File: src/rtl/bin2bcd_dabble.sv
// Sequential binary-to-BCD converter (shift-and-add-3), one input bit per clock.
// Valid/ready handshakes on both sides; result digits are packed LSD-first.
module bin2bcd_dabble #(
    parameter int unsigned BIN_W  = 8,
    parameter int unsigned DIGITS = 3
) (
    input  logic                  clk,
    input  logic                  rst,
    input  logic                  in_valid,
    output logic                  in_ready,
    input  logic [BIN_W-1:0]      bin,
    output logic                  out_valid,
    input  logic                  out_ready,
    output logic [4*DIGITS-1:0]   bcd,
    output logic                  busy
);

    localparam int unsigned BW = 4 * DIGITS;
    localparam int unsigned CW = (BIN_W > 1) ? $clog2(BIN_W) : 1;
    localparam logic [CW-1:0] LastCount = CW'(BIN_W - 1);

    typedef enum logic [1:0] {StIdle, StShift, StDone} state_e;

    state_e           state_q;
    logic [CW-1:0]    count_q;
    logic [BIN_W-1:0] shift_q;
    logic [BW-1:0]    scratch_q;

    logic [BW-1:0]    corr;
    logic [BW-1:0]    scratch_nxt;
    logic [BIN_W-1:0] shift_nxt;

    assign in_ready = (state_q == StIdle) & ~rst;

    // Add-3 correction on every digit, then shift the binary MSB into the scratch LSB.
    always_comb begin
        corr = scratch_q;
        for (int i = 0; i < int'(DIGITS); i++) begin
            if (scratch_q[4*i +: 4] >= 4'd5) begin
                corr[4*i +: 4] = scratch_q[4*i +: 4] + 4'd3;
            end
        end
        scratch_nxt = {corr[BW-2:0], shift_q[BIN_W-1]};
        shift_nxt   = shift_q << 1;
    end

    always_ff @(posedge clk or posedge rst) begin
        if (rst) begin
            state_q   <= StIdle;
            count_q   <= '0;
            shift_q   <= '0;
            scratch_q <= '0;
            bcd       <= '0;
            out_valid <= 1'b0;
            busy      <= 1'b0;
        end else begin
            case (state_q)
                StIdle: begin
                    if (in_valid) begin
                        shift_q   <= bin;
                        scratch_q <= '0;
                        count_q   <= '0;
                        busy      <= 1'b1;
                        state_q   <= StShift;
                    end
                end
                StShift: begin
                    scratch_q <= scratch_nxt;
                    shift_q   <= shift_nxt;
                    count_q   <= count_q + CW'(1);
                    if (count_q == LastCount) begin
                        bcd       <= scratch_nxt;
                        out_valid <= 1'b1;
                        busy      <= 1'b0;
                        state_q   <= StDone;
                    end
                end
                StDone: begin
                    // bcd is left untouched so it stays readable until the next result.
                    if (out_ready) begin
                        out_valid <= 1'b0;
                        state_q   <= StIdle;
                    end
                end
                default: state_q <= StIdle;
            endcase
        end
    end

endmodule

File: config.mk
export PLATFORM = ihp-sg13g2
export DESIGN_NAME = bin2bcd_dabble
export DESIGN_NICKNAME = d
export VERILOG_FILES = /design/src/rtl/bin2bcd_dabble.sv
export SDC_FILE = /design/constraint.sdc
export NUM_CORES = 1
export LEC_CHECK = 0
export ABC_AREA = 1
export BUFFER_PORTS_ARGS = -buffer_cell sg13g2_buf_2
export CORE_MARGIN = 17
export CORE_UTILIZATION = 56
export CTS_CLUSTER_SIZE = 5
export DETAILED_ROUTE_END_ITERATION = 7
export GPL_TIMING_DRIVEN = 0
export PLACE_DENSITY_LB_ADDON = 0.3
export SETUP_SLACK_MARGIN = 0.05
export SLEW_MARGIN = 15
export SYNTH_ARGS = -nofsm -noshare
export SYNTH_HDL_FRONTEND = slang
export SYNTH_SLANG_ARGS = --single-unit
File: constraint.sdc
create_clock -name clk -period 1.2 [get_ports clk]
set_input_delay 0.18 -clock clk [delete_from_list [all_inputs] [get_ports clk]]
set_output_delay 0.18 -clock clk [all_outputs]
set_load 0.03 [all_outputs]
* Word level (Yosys, flattened, before mapping) *
Cells that the tools add are included.

storage, ports and cells
  register bits = 39
  bits of input ports = 12
  output and inout port bits = 15
  word-level logic and storage cells = 49

cells by class
  add/subtract/negate cells = 4
  order comparisons = 3
  equality and inequality tests = 6
  mux-type cells = 19
  bitwise operators = 2
  reduce and logical (&&, ||, !) cells = 8

operator list
  operator                                                               count
  12-bit case mux with 2 select lines                                    1
  8-bit case mux with 2 select lines                                     1
  4-bit by 3-bit >= comparator with 1-bit output, second input constant  3
  12-bit 2-to-1 mux                                                      1
  3-bit AND reduction                                                    3
  4-bit by 2-bit adder with 4-bit output, second input constant          2
  4-bit 2-to-1 mux                                                       2
  8-bit 2-to-1 mux                                                       1
  2-bit 2-to-1 mux                                                       3
  3-bit 2-to-1 mux                                                       2
  2-bit inequality test, second input constant                           3
  2-bit case mux with 3 select lines                                     1
  3-bit case mux with 2 select lines                                     1
  1-bit 2-to-1 mux                                                       4
  1-bit case mux with 2 select lines                                     2
  2-bit AND reduction                                                    2
  2-bit nonzero test                                                     2
  3-bit by 1-bit adder with 3-bit output, second input constant          1
  3-bit by 2-bit adder with 3-bit output, second input constant          1
  3-bit == test, second input constant                                   1
  2-bit by 1-bit == test with 1-bit output, second input constant        1
  2-bit == test, second input constant                                   1
  2-bit logical NOT                                                      1
  1-bit bitwise AND                                                      1
  1-bit inverter                                                         1

* Logic depth before layout (Yosys ltp) *
Gate-level depths: netlist of the first run.

  depth in word-level cells = 3
  gate-level depth with buffers = 9
  gate-level depth less buffers = 9

* Worst setup path after synthesis of the first run *
Ideal clock, no wire load.

  path type = register to register
  from = register count_q[0]
  to = register bcd[5]
  library setup time = 126 ps
  data arrival time = 691 ps
  slack = 383 ps
  cell stages (with the launch flop) = 6
  period minus slack after synthesis = 817 ps
  cells stage by stage = dfrbpq_1 -> nand3_1 -> nor2_2 -> buf_8 -> nand2_1 -> o21ai_1

on the way
  longest elaborated chain between the ends = 2

ends and longest elaborated chain
  element                        line  RTL
  from (decl)                    25    logic [CW-1:0] count_q;
  from (signal assigned)         70    count_q <= count_q + CW'(1);
  3-bit == test                  71    if (count_q == LastCount) begin
  2-bit AND reduction (no line)  --
  to (signal assigned)           72    bcd <= scratch_nxt;
  to (decl)                      14    output logic [4*DIGITS-1:0] bcd,

Every way passes these cells.
A chain may end at the register's enable or synchronous reset.

* Worst setup path after layout of the first run *
  from = register state_q[1]
  to = register bcd[3]

on the way
  longest elaborated chain between the ends = 2

ends and longest elaborated chain
  element                                   line  RTL
  from (decl)                               24    state_e state_q;
  from (signal assigned)                    49    state_q <= StIdle;
  from (signal assigned)                    64    state_q <= StShift;
  from (signal assigned)                    75    state_q <= StDone;
  2-bit by 1-bit == test with 1-bit output  57    case (state_q)
  2-bit AND reduction (no line)             --

Every way passes these cells.

==> results.md, run 1 <==
- Diodes inserted: 0
- Syn Area/Cell: 16.14 sq um
- Worst path slowest cell: dfrbpq_1
- Metal3 wire length: 2.443 mm
- Placer's final routability congestion estimate: 0.4756
- Yosys warns: 1
- Initial antenna violation count: 0
- Post-Route WL: 5.479 mm
- Total CTS buffers: 9
- # Taps: 0
- Vias per Instance: 5.710
- Crit path launch type: register
- IO buf count: 26
- DP Wirelength: 4.214 mm
- Gate Count Post-Synth: 203
- Metal2 wire length: 2.909 mm
- First-pass GRT wire length: 9.252 mm
- Actual transition at the worst max-transition pin: 0.2255 ns
- Leak Pwr: 125.7 nW
- Largest net degree at the start of global routing: 9
- Top-count cell post-synth: nand2_1
- Post-synth top area share: 58.31%
- Clock Tree Root: buf_4
- Critical Path End Type: register
- Vias post-DR: 1456
- Pins over their fanout limit: 0
- I/O Pins: 27
- 1st-iter DRT viols: 40
- Placed Cells incl. Taps: 241
- Ratio of cells with drive above 1 in the final layout: 18.04%
- Pwr per Cell Area: 1329 nW/um^2
- Status: finished clean
- CP Max Fanout: 6
- Synth top cells by count: nand2_1 (55), dfrbpq_1 (39), inv_1 (24)
- CTS tree: built
- Antenna-violating nets left: 0
- Standard-cell rows: 19
- Sequential area share after synthesis: 58.31%
- Final Hold Viols: 0
- CP required: 1.30 ns
- Area grow syn2layout: 15.01%
- Top routing layer in use: Metal4
- Max Cap Viol: 0
- Max incr delay on CP: 0.23 ns
- Maximum level of the CTS H-tree: 3
- Clock transition at the registers of the reported paths: 0.04 ns
- Crit path arrival time: 1.18 ns
- Final core occ: 69.19%
- Place WS: -0.007599 ns
- Critical-path cell list: inv_2 > nand2_2 > nor2_2 > buf_1 > buf_1 > mux2_1
- Peak VDD IR: 8.202 mV
- DR WL/cell: 21.49 microns
- Total power: 5.010 mW
- GRT Overall Usage: 6.750%
- Final clock skew: 0.002461 ns
- DRT Pass-1 Iters: 4
- Synth area leaders: dfrbpq_1 (58%), nand2_1 (12%), a21oi_1 (5.3%), o21ai_1 (4.7%), inv_1 (4.0%)
- Fin. max-slew vios: 0
- Metal4 Routed Length: 126 microns
- Post-route clock period utilization: 89.87%
- WS Path Type: register to register
- Net Count, Synth: 215
- Width of the die: 110.5 microns
- Die span in y: 110.5 microns
- Library cells used by synthesis: 21
- Synth Flop Type: dfrbpq_1
- Core area: 5447 sq um
- Hold/Removal Path Class: input port to register
- Max clock buf depth: 2
- Fin cells: 255
- Grt ovf: 0
- Final setup fails: 0
- RSZ-0062 raised after global routing: true
- Clk sinks: 39
- Final hold slack: 0.1154 ns
- Fmax achieved: 927.3 MHz
- Clock Latency Late Sink: 0.22 ns
- Synth Register Bits: 39
- Initial core utilization: 60.16%
- Post-synth top area cell: dfrbpq_1
- Critical path's most frequent cell: buf_1
- DRC: 0
- Die footprint: 12210 sq um
- Final worst slack: 0.1216 ns
- Slew HR: 91.00%
- Synthesized area: 3277 sq um
- Final nets: 268
- Fin crit period: 1.078 ns
- Vias in the first global route: 1533
## per-layer routing
metal / global-route usage [%] / up-vias
Metal5: 0 / -
Metal4: 0 / 0
Metal3: 10.40 / 19
Metal2: 17.51 / 657
Metal1: - / 780
## stage by stage
stage | setup TNS [ns] | instance area (sq um)
after detailed placement | -0.01024 | 3600
after global routing | 0 | 3769
after global placement | -6.594 | 3513
after CTS | 0 | 3765
after floorplan | 0 | 3277
final | 0 | 3769
## where the power goes
part,switching (mW),internal [mW],total [mW]
combinational,1.05,0.633,1.69
sequential,0.190,2.58,2.77
clock,0.274,0.277,0.551
## logic make-up after synthesis
group | share of synthesized area (%)
and+or+nand+nor | 19.71
buffers and inverters | 6.423
DFF | 58.31
AOI/OAI and AO/OA | 11.13
xor gates and xnor gates | 2.215
muxes | 2.215
## timing repair
| action | in CTS | in global routing |
|---|---|---|
| hold buffers | 0 | 0 |
| gates resized for setup | 0 | 2 |
| setup buffers | 4 | 0 |
| pin swaps | 1 | 0 |
| setup endpoints to repair | 6 | 10 |
## critical path: cells and delay by family (launching register included)
kind / cells / cell delay, ns
simple gates: 2 / 0.23
flops: 1 / 0.23
mux: 1 / 0.17
buf+inv: 3 / 0.33
## final timing paths
kind                             from          to  slack (ns)  depth (start not counted)
min in group asynchronous         rst  state_q[0]        0.35                          3
setup / recovery           state_q[1]      bcd[3]        0.12                          6
setup reg to reg           state_q[1]      bcd[3]        0.12                          6
max in group asynchronous         rst  shift_q[3]        0.52                          4
hold reg to reg                bcd[4]      bcd[4]        0.29                          2
hold / removal              out_ready  state_q[1]        0.12                          2
## final cells by class
type / instances / area [sq um]
Clock inverter: 1 / 5.443
Fill cell: 263 / 1678
Sequential cell: 39 / 1911
Buffer: 6 / 65.32
Timing Repair Buffer: 42 / 353.8
Inverter: 26 / 147.0
Clock buffer: 9 / 130.6
Multi-Input combinational cell: 132 / 1156
## state kept, by name (all words and copies together) (netlist names)
signal     flops
bcd           12
busy           1
scratch_q     12
state_q        2
shift_q        8
out_valid      1
count_q        3
## layout by cell type, fill, tap and decap left out
| cell type | netlist | routed |
|---|---|---|
| nor2b_1 | 2 | 2 |
| inv_2 | 2 | 3 |
| a21oi_1 | 19 | 19 |
| nor3_1 | 1 | 1 |
| buf_8 | 1 | 1 |
| o21ai_1 | 17 | 17 |
| nor2_2 | 1 | 1 |
| nand3_1 | 7 | 7 |
| nor2_1 | 11 | 11 |
| inv_1 | 24 | 24 |
| a22oi_1 | 1 | 1 |
| nand2b_1 | 6 | 6 |
| buf_1 | 2 | 17 |
| a21oi_2 | 1 | 1 |
| mux2_1 | 4 | 4 |
| buf_2 | 3 | 30 |
| nand2_2 | 1 | 1 |
| dfrbpq_1 | 39 | 39 |
| nand2_1 | 55 | 55 |
| buf_4 | 0 | 9 |
| xnor2_1 | 5 | 5 |
| a21o_1 | 1 | 1 |
No activity file was read; power rests on OpenSTA's default activity.
==> inputs of run 2 (changes only) <==
--- a/config.mk
+++ b/config.mk
@@ -13,6 +13,7 @@
 export DETAILED_ROUTE_END_ITERATION = 7
 export GPL_TIMING_DRIVEN = 0
 export PLACE_DENSITY_LB_ADDON = 0.3
+export RECOVER_POWER = 25
 export SETUP_SLACK_MARGIN = 0.05
 export SLEW_MARGIN = 15
 export SYNTH_ARGS = -nofsm -noshare
==> run 2 against run 1 <==
Net effect: cell area is essentially flat; global-route usage is the same; register-to-register slack about the same; clock skew about the same; clock-buffer cell count unchanged; first-iteration DRC count did not move; fmax grew 0.60%; via count is 0.27% lower.
==> results.md, run 2 (synthesis gave the netlist of run 1 again) <==
- Initial core utilization: 60.16% (unchanged)
- Worst path slowest cell: dfrbpq_1 (unchanged)
- Status: finished clean (unchanged)
- Clock power frac: 11.0% (about the same)
- Switching pwr: 1.514 mW (was 1.516 mW)
- Bufs and invs on worst path: 3 (unchanged)
- Vias in the first global route: 1533 (unchanged)
- Leak Pwr: 125.6 nW (was 125.7 nW)
- Hold Crit Start: out_ready (unchanged)
- Flop pwr share: 55.4% (about the same)
- Clock Tree Root: buf_4 (unchanged)
- Reg2Reg Depth: 6 (unchanged)
- Worst hold endpoint: state_q[1] (unchanged)
- Vias post-DR: 1452 (was 1456)
- Clk sinks: 39 (unchanged)
- Worst R2R Start: state_q[1] (unchanged)
- Diodes inserted: 0 (unchanged)
- Clock transition at the registers of the reported paths: 0.04 ns (about the same)
- First-pass GRT wire length: 9.252 mm (unchanged)
- Hold_buf cts: 0 (unchanged)
- Slew HR: 91.00% (unchanged)
- Design Area, Final: 3767 sq um (was 3769 sq um)
- Maximum level of the CTS H-tree: 3 (unchanged)
- Total power: 5.007 mW (was 5.010 mW)
- Standard-cell rows: 19 (unchanged)
- Metal4 Routed Length: 141 microns (was 126 microns)
- IO buf count: 26 (unchanged)
- Final clock skew: 0.002433 ns (was 0.002461 ns)
- Placed cell areas: 3600 sq um (unchanged)
- Fmax achieved: 932.8 MHz (was 927.3 MHz)
- Worst path top cell family by delay: buffers and inverters (unchanged)
- Post-route clock period utilization: 89.34% (was 89.87%)
- DRC: 0 (unchanged)
- Peak VDD IR: 8.202 mV (about the same)
- Comb power frac: 33.6% (about the same)
- Most frequent cells in the layout: nand2_1 (55), dfrbpq_1 (39), buf_2 (29) (was nand2_1 (55), dfrbpq_1 (39), buf_2 (30))
- I/O Pins: 27 (unchanged)
- Post-Route WL: 5.480 mm (was 5.479 mm)
- Max Cap Viol: 0 (unchanged)
- Leading cell type in the layout, fill and taps excluded: nand2_1 (unchanged)
- Final Hold Viols: 0 (unchanged)
- Pwr per Cell Area: 1329 nW/um^2 (about the same)
- Crit path launch type: register (unchanged)
- RSZ-0062 raised after global routing: true (unchanged)
- Die footprint: 12210 sq um (unchanged)
- Largest net degree at the start of global routing: 9 (unchanged)
- Final nets: 268 (unchanged)
- DRT Pass-1 Iters: 4 (unchanged)
- Antenna-violating nets left: 0 (unchanged)
- Worst Hold Depth: 2 (unchanged)
- Clock Latency Late Sink: 0.22 ns (about the same)
- CTS tree: built (unchanged)
- Actual transition at the worst max-transition pin: 0.2255 ns (about the same)
- Area grow syn2layout: 14.95% (was 15.01%)
- Flop2flop setup slack: 0.13 ns (was 0.12 ns)
- WS Path Type: register to register (unchanged)
- Critical path's most frequent cell: buf_1 (unchanged)
- Max clock buf depth: 2 (unchanged)
- Initial antenna violation count: 0 (unchanged)
- Max incr delay on CP: 0.23 ns (about the same)
- DP Wirelength: 4.214 mm (unchanged)
- CP required: 1.30 ns (about the same)
- Critical Path End Type: register (unchanged)
- Grt ovf: 0 (unchanged)
- Worst r2r dst: bcd[3] (unchanged)
- Width of the die: 110.5 microns (unchanged)
- Core area: 5447 sq um (unchanged)
- Internal power: 3.493 mW (was 3.494 mW)
- Setup TNS: 0 ns (unchanged)
- Fin. max-slew vios: 0 (unchanged)
- Metal3 wire length: 2.440 mm (was 2.443 mm)
- Top routing layer in use: Metal4 (unchanged)
- Largest regs: bcd x12, scratch_q x12, shift_q x8 (unchanged)
- DR WL/cell: 21.49 microns (about the same)
- Fillers: 264 (was 263)
- Die span in y: 110.5 microns (unchanged)
- GRT Overall Usage: 6.750% (unchanged)
- Critical-path cell list: inv_2 > nand2_2 > nor2_2 > buf_1 > buf_1 > mux2_1 (unchanged)
- Crit path arrival time: 1.17 ns (was 1.18 ns)
- Fin crit period: 1.072 ns (was 1.078 ns)
- # Taps: 0 (unchanged)
- Pins over their fanout limit: 0 (unchanged)
- 1st-iter DRT viols: 40 (unchanged)
- Final setup fails: 0 (unchanged)
- Total CTS buffers: 9 (unchanged)
- CP Max Fanout: 6 (unchanged)
- Switching part of the total power: 30.23% (was 30.26%)
- Ratio of cells with drive above 1 in the final layout: 17.65% (was 18.04%)
- Vias per Instance: 5.694 (was 5.710)
- Placer's final routability congestion estimate: 0.4756 (unchanged)
- Hold/Removal Path Class: input port to register (unchanged)
- Metal2 wire length: 2.898 mm (was 2.909 mm)
[run 2: changes by cell type in the layout (fill, tap and decap cells not counted)]
cell,delta
buf_2,-1
buf_1,+1
[run 2: power by group through the flow]
stage | sequential [mW] | combinational [mW] | clock [mW]
after CTS | 2.78 | 1.69 | 0.562
after global routing | 2.82 | 1.91 | 0.611
after global placement | 2.78 | 1.58 | 0
after detailed placement | 2.80 | 1.67 | 0
final | 2.77 | 1.68 | 0.551
after floorplan | 2.93 | 1.02 | 0
[run 2: layer usage]
layer	vias to the layer above	track usage [%]
Metal5	-	0
Metal4	0	0
Metal1	781	-
Metal3	19	10.40
Metal2	652	17.51
[run 2: worst register-to-register path, stage delays in order (launching register included)]
cell and delay [ns]:
dfrbpq_1 0.23, inv_2 0.04, nand2_2 0.11, nor2_2 0.12, buf_1 0.16, buf_1 0.13, mux2_1 0.17
[run 2: timing repair]
item	4_1_cts	5_1_grt
setup endpoints to repair	6	10
setup buffers	4	0
resized for setup	0	2
pin swaps	1	0
[run 2: final cells by class]
type,count,area [sq um],share of cell area [%]
buffer,6,65.32,1.734
clock buffer,9,130.6,3.468
clock inverter,1,5.443,0.1445
inverter,26,147.0,3.902
multi-input combinational,132,1156,30.68
sequential,39,1911,50.72
timing repair buffer,42,352.0,9.345
[run 2: per-stage QoR]
step                      setup WS (ns)  cells  utilization [%]  hold WS [ns]
after floorplan                  0.1335    203                -        0.2612
after global placement          -0.1722    229            64.49        0.2770
after detailed placement      -0.007599    241            66.09        0.2823
after CTS                       0.09211    255            69.12        0.1048
after global routing            0.03519    255            69.15        0.1022
final                            0.1280    255            69.15        0.1154
[run 2: worst max-delay path by stage]
| stage | end | slack, ns | from | cells after the start |
|---|---|---|---|---|
| 4_1_cts | scratch_q[9] | 0.09 | state_q[1] | 7 |
| 3_5_place_dp | bcd[9] | -0.008 | state_q[1] | 7 |
| 3_3_place_gp | scratch_q[10] | -0.17 | rst | 2 |
| 5_1_grt | scratch_q[9] | 0.04 | state_q[1] | 7 |
| 2_1_floorplan | bcd[0] | 0.13 | rst | 1 |
| 6_report | bcd[3] | 0.13 | state_q[1] | 6 |
